## src/rtl/bus_reader_pkg.sv

```systemverilog
// Shared bus package: default bus width and capture FIFO depth used by the
// tri-state bus buffer and by bus_reader.
package bus_reader_pkg;

  localparam int BUS_WIDTH  = 8;
  localparam int FIFO_DEPTH = 4;

endpackage

```

## src/rtl/bus_reader_sync_fifo.sv

```systemverilog
// sync_fifo: single-clock FIFO holding the storage array and read/write pointers.
// Ports:
//   clk, rst       clock, asynchronous active-high reset
//   push/push_data write request and data
//   pop_req        read request; ignored while empty
//   head           oldest entry (don't-care while valid is low)
//   valid          FIFO non-empty
//   count          occupancy 0..DEPTH
//   full           count equals DEPTH
//   overflow       push this cycle is being dropped (full with no pop)
module sync_fifo #(
  parameter int WIDTH = 8,
  parameter int DEPTH = 4
) (
  input  logic                     clk,
  input  logic                     rst,
  input  logic                     push,
  input  logic [WIDTH-1:0]         push_data,
  input  logic                     pop_req,
  output logic [WIDTH-1:0]         head,
  output logic                     valid,
  output logic [$clog2(DEPTH):0]   count,
  output logic                     full,
  output logic                     overflow
);

  localparam int PW = $clog2(DEPTH);
  localparam int CW = PW + 1;
  localparam logic [CW-1:0] FULL_COUNT = CW'(DEPTH);

  logic [WIDTH-1:0] mem [DEPTH];
  logic [PW-1:0]    rd_ptr;
  logic [PW-1:0]    wr_ptr;
  logic [CW-1:0]    occ;
  logic             do_pop;
  logic             do_push;

  // A push into a full FIFO still succeeds when a pop frees a slot in the
  // same cycle.
  always_comb begin
    do_pop   = pop_req && (occ != '0);
    do_push  = push && ((occ != FULL_COUNT) || do_pop);
    overflow = push && (occ == FULL_COUNT) && !do_pop;
  end

  // DEPTH is a power of two, so pointers wrap by natural overflow.
  always_ff @(posedge clk or posedge rst) begin
    if (rst) begin
      rd_ptr <= '0;
      wr_ptr <= '0;
      occ    <= '0;
    end else begin
      if (do_push) wr_ptr <= wr_ptr + 1'b1;
      if (do_pop)  rd_ptr <= rd_ptr + 1'b1;
      case ({do_push, do_pop})
        2'b10:   occ <= occ + 1'b1;
        2'b01:   occ <= occ - 1'b1;
        default: occ <= occ;
      endcase
    end
  end

  // Storage is not reset; the pointers alone define what is valid.
  always_ff @(posedge clk) begin
    if (do_push) mem[wr_ptr] <= push_data;
  end

  assign head  = mem[rd_ptr];
  assign valid = (occ != '0);
  assign full  = (occ == FULL_COUNT);
  assign count = occ;

endmodule

```

## src/rtl/bus_reader.sv

```systemverilog
// bus_reader: captures values from a shared tri-state bus into a FIFO.
// Ports:
//   clk, rst              clock, asynchronous active-high reset
//   bus, bus_en           shared bus value and its driven/valid flag
//   ld                    capture request for this cycle
//   out_data, out_valid   FIFO head and non-empty flag
//   out_ready             consumer accepts out_data this cycle
//   count, full           occupancy and full flag
//   err_float             sticky: ld while bus not driven
//   err_ovf               sticky: capture dropped because FIFO full
//   clr_err               synchronous clear of both sticky flags (set wins)
module bus_reader
  import bus_reader_pkg::*;
#(
  parameter int WIDTH = BUS_WIDTH,
  parameter int DEPTH = FIFO_DEPTH
) (
  input  logic                   clk,
  input  logic                   rst,
  input  logic [WIDTH-1:0]       bus,
  input  logic                   bus_en,
  input  logic                   ld,
  output logic [WIDTH-1:0]       out_data,
  output logic                   out_valid,
  input  logic                   out_ready,
  output logic [$clog2(DEPTH):0] count,
  output logic                   full,
  output logic                   err_float,
  output logic                   err_ovf,
  input  logic                   clr_err
);

  logic capture;
  logic float_evt;
  logic overflow;

  always_comb begin
    capture   = ld && bus_en;
    float_evt = ld && !bus_en;
  end

  sync_fifo #(
    .WIDTH (WIDTH),
    .DEPTH (DEPTH)
  ) u_fifo (
    .clk       (clk),
    .rst       (rst),
    .push      (capture),
    .push_data (bus),
    .pop_req   (out_ready),
    .head      (out_data),
    .valid     (out_valid),
    .count     (count),
    .full      (full),
    .overflow  (overflow)
  );

  // A new error event in the same cycle as clr_err keeps the flag set.
  always_ff @(posedge clk or posedge rst) begin
    if (rst) begin
      err_float <= 1'b0;
      err_ovf   <= 1'b0;
    end else begin
      err_float <= float_evt || (err_float && !clr_err);
      err_ovf   <= overflow  || (err_ovf   && !clr_err);
    end
  end

endmodule

```

## config.mk

```make
export PLATFORM = asap7
export DESIGN_NAME = bus_reader
export DESIGN_NICKNAME = d
export VERILOG_FILES = /design/src/rtl/bus_reader_pkg.sv /design/src/rtl/bus_reader_sync_fifo.sv /design/src/rtl/bus_reader.sv
export SDC_FILE = /design/constraint.sdc
export NUM_CORES = 1
export LEC_CHECK = 0
export BUFFER_PORTS_ARGS = -buffer_cell BUFx2_ASAP7_75t_R
export CAP_MARGIN = 10
export CORE_ASPECT_RATIO = 0.8
export CORE_MARGIN = 0.75
export CORE_UTILIZATION = 30
export CORNER = TC
export DETAILED_ROUTE_END_ITERATION = 6
export GPL_TIMING_DRIVEN = 0
export PLACE_DENSITY = 0.47
export SKIP_LAST_GASP = 1
export SYNTH_ARGS = -nofsm -noshare
export SYNTH_HDL_FRONTEND = slang
export SYNTH_SLANG_ARGS = --single-unit
```

## constraint.sdc

```tcl
# times in ps, capacitances in fF
create_clock -name clk -period 230 [get_ports clk]
set_input_delay 46 -clock clk [delete_from_list [all_inputs] [get_ports clk]]
set_output_delay 46 -clock clk [all_outputs]
set_load 2 [all_outputs]
```

## asap7_excerpts/config.mk

```make
# Some lines of asap7/config.mk
# The design's config.mk overrides what is set with ?=.
export DONT_USE_CELLS          = *x1p*_ASAP7* *xp*_ASAP7*
export DONT_USE_CELLS          += SDF* ICG*
export MIN_ROUTING_LAYER       ?= M2
export MIN_CLK_ROUTING_LAYER   ?= M4
export MAX_ROUTING_LAYER       ?= M7
```

## asap7_excerpts/tech.lef

```lef
# Some lines of asap7/lef/asap7_tech_1x_201209.lef
LAYER M1
  TYPE ROUTING ;
  DIRECTION VERTICAL ;
  PITCH 0.036 ;
  WIDTH 0.018 ;
END M1
LAYER M2
  TYPE ROUTING ;
  DIRECTION HORIZONTAL ;
  WIDTH 0.018 ;
  PITCH 0.045 0.036 ;
END M2
LAYER M3
  TYPE ROUTING ;
  DIRECTION VERTICAL ;
  PITCH 0.036 ;
  WIDTH 0.018 ;
END M3
LAYER M4
  TYPE ROUTING ;
  DIRECTION HORIZONTAL ;
  PITCH 0.048 ;
  WIDTH 0.024 ;
END M4
LAYER M5
  TYPE ROUTING ;
  DIRECTION VERTICAL ;
  PITCH 0.048 ;
  WIDTH 0.024 ;
END M5
LAYER M6
  TYPE ROUTING ;
  DIRECTION HORIZONTAL ;
  PITCH 0.064 ;
  WIDTH 0.032 ;
END M6
LAYER M7
  TYPE ROUTING ;
  DIRECTION VERTICAL ;
  PITCH 0.064 ;
  WIDTH 0.032 ;
  TYPE ROUTING ;
  DIRECTION VERTICAL ;
END M7
# Some lines of asap7/lef/asap7sc7p5t_28_R_1x_220121a.lef
SITE asap7sc7p5t
  CLASS CORE ;
  SIZE 0.054 BY 0.270 ;
END asap7sc7p5t
```

## asap7_excerpts/setRC.tcl

```tcl
# Some lines of asap7/setRC.tcl
# kohm/um and fF/um, for estimates until the routed wires are extracted.
set_layer_rc -layer M2 -resistance 4.62311E-02 -capacitance 1.84542E-01
set_layer_rc -layer M3 -resistance 3.63251E-02 -capacitance 1.53955E-01
set_layer_rc -layer M4 -resistance 2.03083E-02 -capacitance 1.89434E-01
set_layer_rc -layer M5 -resistance 1.93005E-02 -capacitance 1.71593E-01
set_layer_rc -layer M6 -resistance 1.18619E-02 -capacitance 1.76146E-01
set_layer_rc -layer M7 -resistance 1.25311E-02 -capacitance 1.47030E-01
set_wire_rc -signal -resistance 3.23151E-02 -capacitance 1.73323E-01
set_wire_rc -clock -resistance 5.13971E-02 -capacitance 1.44549E-01
```

## asap7_excerpts/cells.lib

```liberty
/* Excerpt of the cell library that the flow read, with its values unchanged. It holds, for a
   selection of cell families, the type with the most total area after synthesis (run 1). Some cells
   of the worst setup path after synthesis (run 1) are included. Some of that path's arcs have their
   delay table, with only the index points near the path's slews and loads. Of an arc's conditions,
   only those that set its delay on the path are kept. All files have the units and conditions of
   the first. Other cells, attributes and tables are omitted. */
/* asap7/lib/NLDM/asap7sc7p5t_AO_RVT_TT_nldm_211120.lib.gz */
library (asap7sc7p5t_AO_RVT_TT_nldm_211120) {
  delay_model : table_lookup;
  capacitive_load_unit (1,ff);
  leakage_power_unit : "1pW";
  time_unit : "1ps";
  voltage_unit : "1V";
  nom_temperature : 25;
  nom_voltage : 0.7;
  operating_conditions (PVT_0P7V_25C) {
    process : 1;
    temperature : 25;
    voltage : 0.7;
  }
  lu_table_template (delay_template_7x7_x1) {
    variable_1 : input_net_transition;
    variable_2 : total_output_net_capacitance;
  }
  cell (AO21x1_ASAP7_75t_R) {
    area : 0.08748;
    leakage_power () {
      value : 121.333;
    }
    pin (Y) {
      direction : output;
      function : "(A1 * A2) + (B)";
      max_capacitance : 46.08;
      timing () {
        related_pin : "B";
        timing_sense : positive_unate;
        timing_type : combinational;
        when : "(!A1 * A2)";
        cell_fall (delay_template_7x7_x1) {
          index_1 ("10, 20");
          index_2 ("0.72, 1.44, 2.88");
          values ( \
            "22.0584, 25.1099, 30.3734", \
            "24.6174, 27.6486, 32.9208" \
          );
        }
      }
    }
    pin (A1) {
      direction : input;
      capacitance : 0.556025;
    }
    pin (A2) {
      direction : input;
      capacitance : 0.57002;
    }
    pin (B) {
      direction : input;
      capacitance : 0.570737;
    }
  }
}
/* asap7/lib/NLDM/asap7sc7p5t_INVBUF_RVT_TT_nldm_220122.lib.gz */
library (asap7sc7p5t_INVBUF_RVT_TT_nldm_211120) {
  lu_table_template (delay_template_7x7_x1) {
    variable_1 : input_net_transition;
    variable_2 : total_output_net_capacitance;
  }
  cell (BUFx2_ASAP7_75t_R) {
    area : 0.0729;
    pin (Y) {
      direction : output;
      function : "A";
      max_capacitance : 92.16;
      timing () {
        related_pin : "A";
        timing_sense : positive_unate;
        timing_type : combinational;
        cell_rise (delay_template_7x7_x1) {
          index_1 ("10, 20, 40");
          index_2 ("2.88, 5.76, 11.52");
          values ( \
            "22.2233, 28.3809, 39.8884", \
            "25.515, 31.5351, 43.0399", \
            "31.04, 37.1229, 48.6769" \
          );
        }
      }
    }
    pin (A) {
      direction : input;
      capacitance : 0.534279;
    }
  }
}
/* asap7/lib/NLDM/asap7sc7p5t_OA_RVT_TT_nldm_211120.lib.gz */
library (asap7sc7p5t_OA_RVT_TT_nldm_211120) {
  lu_table_template (delay_template_7x7_x1) {
    variable_1 : input_net_transition;
    variable_2 : total_output_net_capacitance;
  }
  cell (OA211x2_ASAP7_75t_R) {
    area : 0.11664;
    pin (Y) {
      direction : output;
      function : "(A1 * B * C) + (A2 * B * C)";
      max_capacitance : 92.16;
      timing () {
        related_pin : "B";
        timing_sense : positive_unate;
        timing_type : combinational;
        when : "(A1 * A2 * C)";
        cell_fall (delay_template_7x7_x1) {
          index_1 ("10, 20");
          index_2 ("1.44, 2.88, 5.76");
          values ( \
            "36.8354, 40.8781, 47.2683", \
            "40.1358, 44.159, 50.5925" \
          );
        }
      }
    }
    pin (A1) {
      direction : input;
      capacitance : 0.488092;
    }
    pin (A2) {
      direction : input;
      capacitance : 0.516908;
    }
    pin (B) {
      direction : input;
      capacitance : 0.393812;
    }
    pin (C) {
      direction : input;
      capacitance : 0.404454;
    }
  }
}
/* asap7/lib/NLDM/asap7sc7p5t_SEQ_RVT_TT_nldm_220123.lib */
library (asap7sc7p5t_SEQ_RVT_TT_nldm_220123) {
  lu_table_template (delay_template_7x7) {
    variable_1 : input_net_transition;
    variable_2 : total_output_net_capacitance;
  }
  cell (DFFASRHQNx1_ASAP7_75t_R) {
    area : 0.37908;
    pin (QN) {
      direction : output;
      function : "IQN";
      max_capacitance : 46.08;
      timing () {
        related_pin : "CLK";
        timing_sense : non_unate;
        timing_type : rising_edge;
        cell_rise (delay_template_7x7) {
          index_1 ("5, 10");
          index_2 ("0.72, 1.44, 2.88");
          values ( \
            "51.286, 56.4726, 65.0016", \
            "53.0107, 58.1956, 66.7304" \
          );
        }
      }
    }
    pin (CLK) {
      direction : input;
      capacitance : 0.462899;
    }
    pin (D) {
      direction : input;
      capacitance : 0.561679;
    }
    pin (RESETN) {
      direction : input;
      capacitance : 0.73979;
    }
    pin (SETN) {
      direction : input;
      capacitance : 1.07945;
    }
    ff (IQN,IQNN) {
      clear : "!SETN";
      clocked_on : "CLK";
      next_state : "!D";
      preset : "!RESETN";
    }
  }
  cell (DFFHQNx1_ASAP7_75t_R) {
    area : 0.2916;
    leakage_power () {
      value : 229.737;
    }
    pin (QN) {
      direction : output;
      function : "IQN";
      max_capacitance : 46.08;
    }
    pin (CLK) {
      direction : input;
      capacitance : 0.474736;
    }
    pin (D) {
      direction : input;
      capacitance : 0.558822;
    }
    ff (IQN,IQNN) {
      clocked_on : "CLK";
      next_state : "!D";
    }
  }
}
/* asap7/lib/NLDM/asap7sc7p5t_SIMPLE_RVT_TT_nldm_211120.lib.gz */
library (asap7sc7p5t_SIMPLE_RVT_TT_nldm_211120) {
  lu_table_template (delay_template_7x7_x1) {
    variable_1 : input_net_transition;
    variable_2 : total_output_net_capacitance;
  }
  cell (AND3x1_ASAP7_75t_R) {
    area : 0.08748;
    leakage_power () {
      value : 100.76;
    }
    pin (Y) {
      direction : output;
      function : "(A * B * C)";
      max_capacitance : 46.08;
    }
    pin (A) {
      direction : input;
      capacitance : 0.589755;
    }
    pin (B) {
      direction : input;
      capacitance : 0.553015;
    }
    pin (C) {
      direction : input;
      capacitance : 0.55229;
    }
  }
  cell (NAND2x1_ASAP7_75t_R) {
    area : 0.08748;
    leakage_power () {
      value : 91.2355;
    }
    pin (Y) {
      direction : output;
      function : "(!A) + (!B)";
      max_capacitance : 46.08;
      timing () {
        related_pin : "B";
        timing_sense : negative_unate;
        timing_type : combinational;
        cell_fall (delay_template_7x7_x1) {
          index_1 ("40, 80");
          index_2 ("0.72, 1.44, 2.88");
          values ( \
            "12.9037, 16.8992, 23.1671", \
            "15.9811, 21.3879, 30.0204" \
          );
        }
      }
    }
    pin (A) {
      direction : input;
      capacitance : 0.990183;
    }
    pin (B) {
      direction : input;
      capacitance : 0.990331;
    }
  }
}
```

# Use of the excerpt's cells after synthesis (run 1)
# synth_cell_usage
cell_type	n	area_um2
DFFHQNx1	32	9.331
DFFASRHQNx1	9	3.412
NAND2x1	30	2.624
AND3x1	26	2.274
AO21x1	26	2.274
OA211x2	13	1.516
BUFx2	6	0.437
types not in the excerpt (20)	91	7.625
total	233	29.495

# Slew, load and delay along the worst setup path after synthesis (run 1)
# Ideal clock, no wire load.
# synth_launch
path_kind	reg2out
launch_clk_at_ps	0.0
# synth_path_arcs
cell_type	arc	edges	in_slew_ps	load_fF	arc_delay_ps
DFFASRHQNx1	CLK -> QN	rise -> rise	0.0	0.53	48.2
BUFx2	A -> Y	rise -> rise	17.2	4.57	28.2
BUFx2	A -> Y	rise -> rise	23.9	9.90	40.9
NAND2x1	B -> Y	rise -> fall	46.9	0.39	11.5
OA211x2	B -> Y	fall -> fall	13.5	0.57	35.6
AO21x1	B -> Y	fall -> fall	12.9	2.00	27.9
# synth_capture
arrival_ps	192.2
required_time_ps	184.0
setup_slack_ps	-8.2

==> impl_metrics.tcl, run 1 <==
set metrics [dict create \
    run_status "finished with violations" \
    violated_checks "negative setup slack" \
    route.vias.total 2227 \
    design.core.area_sq_um 95.64 \
    global_route.peak_usage_layer "M2" \
    clk-insertion-delay-late_ps 56 \
    final_hold_viol_count 0 \
    drv_slew 0 \
    dp_hpwl_microns 450.8 \
    postLayoutCellArea_sq_um 38.45 \
    final_period_minus_worst_setup_slack_ps 299.0 \
    crit_type "flop to output pin" \
    num_rows 32 \
    synth.largest_area_cell "DFFHQNx1_ASAP7_75t_R" \
    die_y_extent_microns 10.37 \
    boundary_pins 29 \
    tightest_pin_transition_ps 85.02 \
    slew_headroom 0.7343 \
    critPathMaxStageDelay_ps 61 \
    clock_sinks 41 \
    fp.dieArea_sq_um 130.5 \
    hold_slack_ps 2.861 \
    wl_per_cell_microns 1.958 \
    grtUsagem2 0.1645 \
    synth.yosys.seq_area_share 0.4320 \
    cells_along_the_critical_path "BUFx6f -> BUFx12f -> NAND2x1 -> OA211x2 -> AO21x1 -> BUFx3" \
    synth.area.top_cells "DFFHQNx1_ASAP7_75t_R 32%, DFFASRHQNx1_ASAP7_75t_R 12%, NAND2x1_ASAP7_75t_R 8.9%" \
    detailedRoute.firstPassIterationCount 2 \
    p_per_area_nw_per_um2 33820 \
    post_synth_inst_count 233 \
    post_route_drc_violation_count 0 \
    finish.net_count 310 \
    critical_path.endpoint_type "output pin" \
    place.gp.congestion 0.5558 \
    cts.reportedPaths.clkPinSlew_ps 23 \
    grt_first_pass_wirelength_microns 1069 \
    buffer_levels_on_the_longest_clock_path 2 \
    worstRegToRegCells 7 \
    syn_to_final_growth_pct 30.35 \
    crit_path_max_fanout 6 \
    critPathBufInv 3 \
    vdd_ir_drop_max_v 0.01191 \
    synth_largest_type_area_fraction 0.3164 \
    start_util 0.3084 \
    worstSetupStartpointType "flop" \
    hold_class "input pin to async pin" \
    regToRegStartpoint "u_fifo.count[1]$_DFFE_PP0P_" \
    grt_overflow_total 0 \
    multi_input_area_sq_um 14.77 \
    slowest_stage "DFFASRHQNx1_ASAP7_75t_R" \
    use_m4 0.02222 \
    cellLeakagePower_nw 33.79 \
    rsz0062_at_grt "true" \
    detail_route.iter0.violations 37 \
    cts.htree.levels 2 \
    placed_cell_area_sq_um 33.77 \
    floorplan.die.width_microns 12.59 \
    port_buffers 28 \
    first_global_vias 2034 \
    drive_above_1_share 0.4426 \
    fmax_ghz 3.344 \
    clock-root-buffer "BUFx4_ASAP7_75t_R" \
    grt_start_max_net_pins 13 \
    wl_microns 705 \
    yosys.cell_types.count 27 \
    total_of_flip_flops_plus_latches_after_synthesis 41 \
    cts_made_buffers 5 \
    setup_skew_ps 2.496 \
    cp.arrival_ps 253 \
    synthesis.area_sq_um 29.50 \
    syn_area_per_cell_sq_um 0.1266 \
    nFillCells 488 \
    critical-path-top-delay-family "buffers and inverters" \
    worst_r2r_endpoint "u_fifo.mem[3][5]$_DFFE_PP_" \
    layout_setup_ws_ps -69.03 \
    finalCritPeriodShare 1.300 \
    storage_cell_area_sq_um 12.74 \
    avgViaCountPerCell 6.186 \
    antenna_left 0 \
    insertedDiodeCount 0 \
    setup_viol_count_final 44 \
    tritoncts "built" \
    rrSetupSlack_ps -21 \
    worst-endpoint-required_ps 184 \
    max-cap-violations 0 \
    syn_warnings 1 \
    groute.usage.overall 0.06598 \
    m3_usage 0.1178 \
]
==> area by class of cell <==
type | instances | share of cell area
inverters | 36 | 0.04361
tie cells | 9 | 0.01024
flip-flops and latches | 41 | 0.3314
repair buffers | 48 | 0.1213
multi-input cells | 145 | 0.3841
clock inverters | 1 | 0.001896
clock buffers | 6 | 0.01858
plain buffers | 10 | 0.04020
well taps | 64 | 0.04854
==> worst max-delay path by stage <==
stage	startpoint	to	slack, ps	depth (start not counted)
2_1_floorplan	u_fifo.count[2]$_DFFE_PP0P_	u_fifo.mem[3][7]$_DFFE_PP_	-6	5
3_3_place_gp	u_fifo.count[2]$_DFFE_PP0P_	u_fifo.mem[1][5]$_DFFE_PP_	-35	5
3_5_place_dp	u_fifo.count[2]$_DFFE_PP0P_	u_fifo.mem[1][6]$_DFFE_PP_	-34	5
4_1_cts	u_fifo.rd_ptr[1]$_DFFE_PP0P_	out_data[6]	-70	6
5_1_grt	u_fifo.rd_ptr[1]$_DFFE_PP0P_	out_data[6]	-77	6
6_report	u_fifo.rd_ptr[1]$_DFFE_PP0P_	out_data[4]	-69	6
==> cell usage in the layout, fill, tap and decap left out, types with 11 or more instances in the layout <==
cell type	n
OA21x2_ASAP7_75t_R	16
AO21x1_ASAP7_75t_R	26
BUFx3_ASAP7_75t_R	19
BUFx6f_ASAP7_75t_R	15
AND3x1_ASAP7_75t_R	25
OA211x2_ASAP7_75t_R	14
DFFHQNx1_ASAP7_75t_R	32
BUFx2_ASAP7_75t_R	20
INVx1_ASAP7_75t_R	30
NAND2x2_ASAP7_75t_R	11
NAND2x1_ASAP7_75t_R	21
==> cells by family (layout without fill, tap and decap cells) <==
kind of cell / Yosys count / after routing / share of synthesized area
AOI/OAI and AO/OA: 67 / 68 / 0.2289
xor gates and xnor gates: 4 / 4 / 0.02175
buffers and inverters: 47 / 101 / 0.09145
DFF: 41 / 41 / 0.4320
other: 1 / 9 / 0.001483
and+or+nand+nor: 73 / 73 / 0.2244
==> repair_timing <==
action | CTS | global route
hold buffers | 1 | 0
gates resized for setup | 39 | 17
setup buffers | 13 | 4
pin swaps | 14 | 10
cloned | 3 | 1
endpoints found under the hold margin | 2 | 0
endpoints found under the setup margin | 46 | 47
==> synth_stat cells, drive strengths merged <==
cell type	instances
OR2	2
TIEHI	1
INV	36
BUF	11
AO21	35
OA21	16
AND4	3
NOR2	1
AND2	3
DFFHQN	32
OAI22	2
OA211	13
DFFASRHQN	9
AND3	26
NAND2	32
XNOR2	3
OR4	1
XOR2	1
OR3	5
OAI21	1
==> flip-flops by register name, summed over array words and instances (netlist names) <==
signal	count
err_ovf	1
u_fifo.rd_ptr	2
err_float	1
u_fifo.wr_ptr	2
u_fifo.count	3
u_fifo.mem	32
==> power by group <==
| group | internal (mW) | switching [mW] | total, mW |
|---|---|---|---|
| clock | 0.0595 | 0.0711 | 0.131 |
| combinational | 0.410 | 0.319 | 0.729 |
| sequential | 0.379 | 0.0618 | 0.441 |
| total | 0.848 | 0.452 | 1.30 |
==> through the flow <==
| step | utilization | setup WS, ps | setup TNS, ps | total power, mW | instances |
|---|---|---|---|---|---|
| floorplan | - | -5.696 | -72.46 | 0.9074 | 241 |
| global placement | 0.3530 | -35.09 | -957.1 | 1.030 | 333 |
| detailed placement | 0.3530 | -34.30 | -925.0 | 1.029 | 333 |
| CTS | 0.3890 | -70.31 | -1079 | 1.268 | 356 |
| global route | 0.4020 | -76.92 | -1410 | 1.350 | 360 |
| finish | 0.4020 | -69.03 | -1074 | 1.300 | 360 |
==> metal layers <==
| metal | vias up | part of all wire | wire, microns |
|---|---|---|---|
| M1 | 890 | - | - |
| M2 | 1213 | 0.46 | 327 |
| M3 | 100 | 0.44 | 313 |
| M4 | 24 | 0.064 | 45 |
| M5 | 0 | 0.026 | 18 |
| M6 | 0 | 0 | 0 |
| M7 | - | 0 | 0 |
No activity file was read; power rests on OpenSTA's default activity.
==> run 2, diff against run 1 <==
--- a/config.mk
+++ b/config.mk
@@ -5,16 +5,15 @@
 export SDC_FILE = /design/constraint.sdc
 export NUM_CORES = 1
 export LEC_CHECK = 0
+export ABC_AREA = 1
 export BUFFER_PORTS_ARGS = -buffer_cell BUFx2_ASAP7_75t_R
 export CAP_MARGIN = 10
 export CORE_ASPECT_RATIO = 0.8
-export CORE_MARGIN = 0.75
 export CORE_UTILIZATION = 30
 export CORNER = TC
 export DETAILED_ROUTE_END_ITERATION = 6
 export GPL_TIMING_DRIVEN = 0
-export PLACE_DENSITY = 0.47
-export SKIP_LAST_GASP = 1
+export PLACE_DENSITY = 0.48
 export SYNTH_ARGS = -nofsm -noshare
 export SYNTH_HDL_FRONTEND = slang
 export SYNTH_SLANG_ARGS = --single-unit
==> impl_metrics.tcl, run 2 <==
set metrics [dict create \
    vdd_ir_drop_max_v 0.008306 \
    fmax_ghz 3.293 \
    cp.arrival_ps 258 \
    storage_cell_area_sq_um 12.74 \
    grt_overflow_total 0 \
    postLayoutCellArea_sq_um 38.88 \
    cellLeakagePower_nw 34.49 \
    most_common_cell_after_layout_fill_and_taps_aside "AO21x1_ASAP7_75t_R" \
    rsz0062_at_grt "true" \
    slowest_stage "DFFASRHQNx1_ASAP7_75t_R" \
    max-cap-violations 0 \
    synth-simple-area-share 0.2240 \
    synth_compound_gate_area_share 0.2364 \
    synth.yosys.seq_area_share 0.4501 \
    cts.htree.levels 2 \
    grt_first_pass_wirelength_microns 908 \
    tritoncts "built" \
    synth.most_common_cell "AO21x1_ASAP7_75t_R" \
    layout.cells.non_filler 335 \
    crit_type "flop to output pin" \
    p_clk_frac 0.116 \
    drv_slew 0 \
    num_rows 31 \
    boundary_pins 29 \
    critPathMaxStageDelay_ps 78 \
    synth_fa_ha_area_frac 0 \
    syn_to_final_growth_pct 37.33 \
    synth_xor_area_frac 0.02832 \
    largest_register "u_fifo.mem" \
    clk-insertion-delay-late_ps 55 \
    layout_setup_ws_ps -73.72 \
    netSwitchingFraction 0.3539 \
    largest_reg_flops 32 \
    fp.dieArea_sq_um 137.5 \
    async_reset_ff_frac 0.2195 \
    hold_class "input pin to async pin" \
    synth_ff_type "DFFHQNx1_ASAP7_75t_R" \
    dominant_combinational_cell_family_by_area_after_synthesis "compound AO/OA/AOI/OAI gates" \
    syn_area_per_cell_sq_um 0.1402 \
    place.gp.congestion 0.5209 \
    setup_skew_ps 2.253 \
    seq_power_share 0.368 \
    synth.area.top_cells "DFFHQNx1_ASAP7_75t_R 33%, AO21x1_ASAP7_75t_R 14%, DFFASRHQNx1_ASAP7_75t_R 12%" \
    detailedRoute.firstPassIterationCount 2 \
    run_status "finished with violations" \
    worstSetupStartpointType "flop" \
    floorplan.die.width_microns 12.86 \
    post_route_drc_violation_count 0 \
    antenna_left 0 \
    cts_made_buffers 5 \
    comb_pwr_share 0.517 \
    cts_hold_repair_buffers 0 \
    critical_path.endpoint_type "output pin" \
    setup_viol_count_final 48 \
    clock_sinks 41 \
    rrSetupSlack_ps -24 \
    yosys.cell_types.count 24 \
    avgViaCountPerCell 5.797 \
    wl_per_cell_microns 1.761 \
    insertedDiodeCount 0 \
    placed_cell_area_sq_um 32.83 \
    slew_headroom 0.7570 \
    design.core.area_sq_um 90.40 \
    power.total_mw 1.307 \
    first_global_vias 1905 \
    mostFrequentLayoutCells "45 x AO21x1_ASAP7_75t_R, 32 x DFFHQNx1_ASAP7_75t_R, 25 x NOR2x2_ASAP7_75t_R, 22 x BUFx2_ASAP7_75t_R" \
    route.vias.total 1942 \
    detail_route.iter0.violations 16 \
    post_synth_inst_count 202 \
    multi_input_area_sq_um 15.47 \
    clock-root-buffer "BUFx4_ASAP7_75t_R" \
    grt_start_max_net_pins 13 \
    finish.utilization 0.4302 \
    nFillCells 500 \
    final_period_minus_worst_setup_slack_ps 303.7 \
    critPathBufInv 2 \
    buffer_levels_on_the_longest_clock_path 2 \
    p_per_area_nw_per_um2 33620 \
    drive_above_1_share 0.4432 \
    violated_checks "negative setup slack" \
    synth.cells.most_frequent "45 x AO21x1_ASAP7_75t_R, 36 x NOR2x1_ASAP7_75t_R, 32 x DFFHQNx1_ASAP7_75t_R" \
    port_buffers 28 \
    path_depth 5 \
    wl_microns 590 \
    placed_cells_incl_taps 300 \
    syn_warnings 1 \
    finish.net_count 286 \
    dp_hpwl_microns 385.2 \
    start_util 0.3132 \
    groute.usage.overall 0.05424 \
    total_of_flip_flops_plus_latches_after_synthesis 41 \
    cts.reportedPaths.clkPinSlew_ps 24 \
    finalCritPeriodShare 1.321 \
    intPower_mw 0.8447 \
    worstRegToRegCells 8 \
    final_hold_viol_count 0 \
    p_switching_mw 0.4626 \
    tightest_pin_transition_ps 77.76 \
    synth_largest_type_area_fraction 0.3296 \
    cpMostUsedCell "AO21x1_ASAP7_75t_R" \
    worst-endpoint-required_ps 184 \
    synth.largest_area_cell "DFFHQNx1_ASAP7_75t_R" \
    synthesis.area_sq_um 28.31 \
    critical-path-top-delay-family "flip-flops" \
    cells_along_the_critical_path "BUFx3 -> AO21x1 -> AO21x1 -> NAND2x1 -> BUFx2" \
    die_y_extent_microns 10.69 \
    crit_path_max_fanout 10 \
]
run 2: timing repair:
action                                  4_1_cts  5_1_grt
pin swaps                                     6        7
resized for setup                            27       27
endpoints found under the setup margin       48       51
endpoints found under the hold margin         0        0
cloned                                        3        1
setup buffers                                20        3
run 2: routing by layer:
metal / up-vias / GRT usage / routed length [microns]
M4: 21 / 0.01746 / 28
M7: - / 0 / 0
M6: 0 / 0 / 0
M2: 1083 / 0.1323 / 276
M1: 789 / - / -
M5: 0 / 0.01634 / 19
M3: 49 / 0.09925 / 265
run 2: area by class of cell:
cell class | instances | share of cell area
clock buffers | 8 | 0.02550
inverters | 15 | 0.01875
well taps | 62 | 0.04649
repair buffers | 55 | 0.1447
plain buffers | 7 | 0.02887
tie cells | 9 | 0.01012
flip-flops and latches | 41 | 0.3277
multi-input cells | 138 | 0.3978
run 2: through the flow:
| stage | hold WS (ps) | TNS, ps | setup slack, ps |
|---|---|---|---|
| floorplan | 43.59 | -1246 | -40.04 |
| global placement | 51.82 | -2089 | -59.13 |
| detailed placement | 52.11 | -2106 | -59.88 |
| CTS | 4.222 | -1043 | -73.89 |
| global route | 2.916 | -1731 | -82.33 |
| finish | 1.492 | -1265 | -73.72 |
run 2: cells by family (layout without fill, tap and decap cells):
group           Yosys count  count (layout)
compound gates           69              69
xor+xnor                  5               5
buf+inv                  22              85
flops                    41              41
other cells               1               9
simple gates             64              64
run 2: worst paths after layout:
kind | startpoint | end
max | u_fifo.rd_ptr[1]$_DFFE_PP0P_ | out_data[4]
min in group clk | ld | err_float$_DFF_PP0_
min reg2reg | u_fifo.mem[2][7]$_DFFE_PP_ | u_fifo.mem[2][7]$_DFFE_PP_
min | rst | err_float$_DFF_PP0_
max in group asynchronous | rst | u_fifo.wr_ptr[1]$_DFFE_PP0P_
max reg2reg | u_fifo.count[1]$_DFFE_PP0P_ | u_fifo.mem[1][2]$_DFFE_PP_
run 2: worst reg2reg max path, delay by kind of cell, from the launching register on:
family,cells,stage delay [ps]
simple gates,4,86
flops,1,75
compound gates,2,43
buf+inv,2,47
run 2: power groups by stage:
stage          registers, mW  clock network, mW  logic [mW]
2_1_floorplan          0.479                  0       0.447
4_1_cts                0.475              0.153       0.629
6_report               0.481              0.151       0.675
3_3_place_gp           0.488                  0       0.552
3_5_place_dp           0.489                  0       0.552
5_1_grt                0.487              0.160       0.707
==> run 3, diff against run 2 <==
--- a/config.mk
+++ b/config.mk
@@ -17,3 +17,4 @@
 export SYNTH_ARGS = -nofsm -noshare
 export SYNTH_HDL_FRONTEND = slang
 export SYNTH_SLANG_ARGS = --single-unit
+export TNS_END_PERCENT = 50
==> impl_metrics.tcl, run 3 (synthesis results as in run 2) <==
set metrics [dict create \
    run_status "finished with violations" \
    violated_checks "negative setup slack" \
    post_route_drc_violation_count 0 \
    placed_cell_area_sq_um 32.69 \
    cp.arrival_ps 252 \
    cellLeakagePower_nw 32.51 \
    setup_viol_count_final 45 \
    groute.usage.overall 0.05562 \
    start_util 0.3132 \
    postLayoutCellArea_sq_um 37.88 \
    tritoncts "built" \
    hold_class "input pin to async pin" \
    first_global_vias 1868 \
    finalSetupTns_ps -1046 \
    clk-insertion-delay-late_ps 56 \
    cts_made_buffers 5 \
    cts.htree.levels 2 \
    most_common_cell_after_layout_fill_and_taps_aside "AO21x1_ASAP7_75t_R" \
    antenna_left 0 \
    floorplan.die.width_microns 12.86 \
    slew_headroom 0.7375 \
    m3RoutedLength_microns 267 \
    detail_route.iter0.violations 32 \
    crit_path_max_fanout 6 \
    insertedDiodeCount 0 \
    largest_reg_flops 32 \
    vdd_ir_drop_max_v 0.01107 \
    cells_along_the_critical_path "BUFx3 -> BUFx6f -> AO21x1 -> AO21x1 -> NAND2x1 -> BUFx3" \
    rsz0062_at_grt "true" \
    dp_hpwl_microns 383.3 \
    detail_route.wirelength.m2_microns 281 \
    clock_sinks 41 \
    die_y_extent_microns 10.69 \
    port_buffers 28 \
    dr_wl_m4_microns 28 \
    max-cap-violations 0 \
    finalCritPeriodShare 1.298 \
    clock-root-buffer "BUFx4_ASAP7_75t_R" \
    wl_microns 599 \
    final_period_minus_worst_setup_slack_ps 298.5 \
    critical_path.endpoint_type "output pin" \
    layout_setup_ws_ps -68.46 \
    fmax_ghz 3.351 \
    p_per_area_nw_per_um2 33630 \
    largest_register "u_fifo.mem" \
    slowest_stage "DFFASRHQNx1_ASAP7_75t_R" \
    num_rows 31 \
    route.vias.total 1868 \
    boundary_pins 29 \
    design.core.area_sq_um 90.40 \
    place.gp.congestion 0.5130 \
    drv_slew 0 \
    drive_above_1_share 0.4211 \
    finish.utilization 0.4190 \
    final_hold_viol_count 0 \
    fp.dieArea_sq_um 137.5 \
    grt_start_max_net_pins 13 \
    cts_hold_repair_buffers 0 \
    cts.reportedPaths.clkPinSlew_ps 24 \
    grt_first_pass_wirelength_microns 935 \
    top_layer "M5" \
    tightest_pin_transition_ps 84.00 \
    wl_per_cell_microns 1.826 \
    buffer_levels_on_the_longest_clock_path 2 \
    syn_to_final_growth_pct 33.78 \
    grt_overflow_total 0 \
    mostFrequentLayoutCells "45 x AO21x1_ASAP7_75t_R, 32 x DFFHQNx1_ASAP7_75t_R, 23 x NOR2x2_ASAP7_75t_R" \
    detailedRoute.firstPassIterationCount 2 \
    crit_type "flop to output pin" \
    finish.net_count 280 \
    setup_skew_ps 3.259 \
    critPathMaxStageDelay_ps 70 \
    avgViaCountPerCell 5.695 \
    worst-endpoint-required_ps 184 \
    worstSetupStartpointType "flop" \
]
-- run 3: changes by cell type in the layout (fill, tap and decap cells not counted), moves of 2 or more --
cell and delta:
BUFx2_ASAP7_75t_R -5, BUFx4f_ASAP7_75t_R +3, BUFx6f_ASAP7_75t_R -3, NOR2x1_ASAP7_75t_R +2
NOR2x2_ASAP7_75t_R -2
-- run 3: what timing repair did --
action	4_1_cts	5_1_grt
setup buffers	12	5
pin swaps	15	7
gates resized for setup	41	19
cloned	3	1
setup endpoints to repair	50	50
-- run 3: metrics by stage --
stage / worst slack [ps] / power [mW] / hold WS [ps] / std cells
after floorplan: -40.73 / 0.9169 / 43.59 / 210
after global placement: -90.18 / 1.032 / 51.56 / 300
after detailed placement: -88.06 / 1.033 / 52.13 / 300
after CTS: -70.66 / 1.241 / 4.549 / 322
after global routing: -76.74 / 1.324 / 6.594 / 328
final: -68.46 / 1.274 / 4.480 / 328
-- run 3: routing by layer --
| metal | global-route usage | vias to the layer above |
|---|---|---|
| M6 | 0 | 0 |
| M5 | 0.01850 | 0 |
| M7 | 0 | - |
| M1 | - | 776 |
| M3 | 0.1036 | 59 |
| M2 | 0.1337 | 1011 |
| M4 | 0.01600 | 22 |
-- run 3: final timing paths --
path                       slack, ps                      endpoint                    startpoint  cells after the start
max                              -68                   out_data[2]  u_fifo.rd_ptr[1]$_DFFE_PP0P_                      6
min                                4   u_fifo.count[2]$_DFFE_PP0P_                           rst                      2
max reg2reg                      -18    u_fifo.mem[0][3]$_DFFE_PP_   u_fifo.count[0]$_DFFE_PP0P_                      8
min reg2reg                       52    u_fifo.mem[3][4]$_DFFE_PP_    u_fifo.mem[3][4]$_DFFE_PP_                      1
max in group asynchronous        205  u_fifo.rd_ptr[1]$_DFFE_PP0P_                           rst                      2
min in group clk                  10           err_float$_DFF_PP0_                            ld                      2
-- run 3: power by group --
| group | switching, mW | leakage (nW) | internal [mW] |
|---|---|---|---|
| clock network | 0.0698 | 0.981 | 0.0595 |
| logic | 0.301 | 22.6 | 0.366 |
| registers | 0.0870 | 8.88 | 0.391 |
-- run 3: layout make-up --
cell class	instances	area, sq um
buffer	7	1.152
inverter	15	0.7144
tap	62	1.808
sequential	41	12.74
clock inverter	1	0.07290
multi-input combinational	138	15.41
timing repair buffer	49	4.870
tie	9	0.3937
fill	466	52.52
clock buffer	6	0.7144
-- run 3: worst max-delay path, delay by kind of cell, from the launching register on --
| kind | cells | cell delay [ps] |
|---|---|---|
| and+or+nand+nor | 1 | 12 |
| buffers and inverters | 3 | 68 |
| DFF | 1 | 70 |
| AOI/OAI and AO/OA | 2 | 45 |
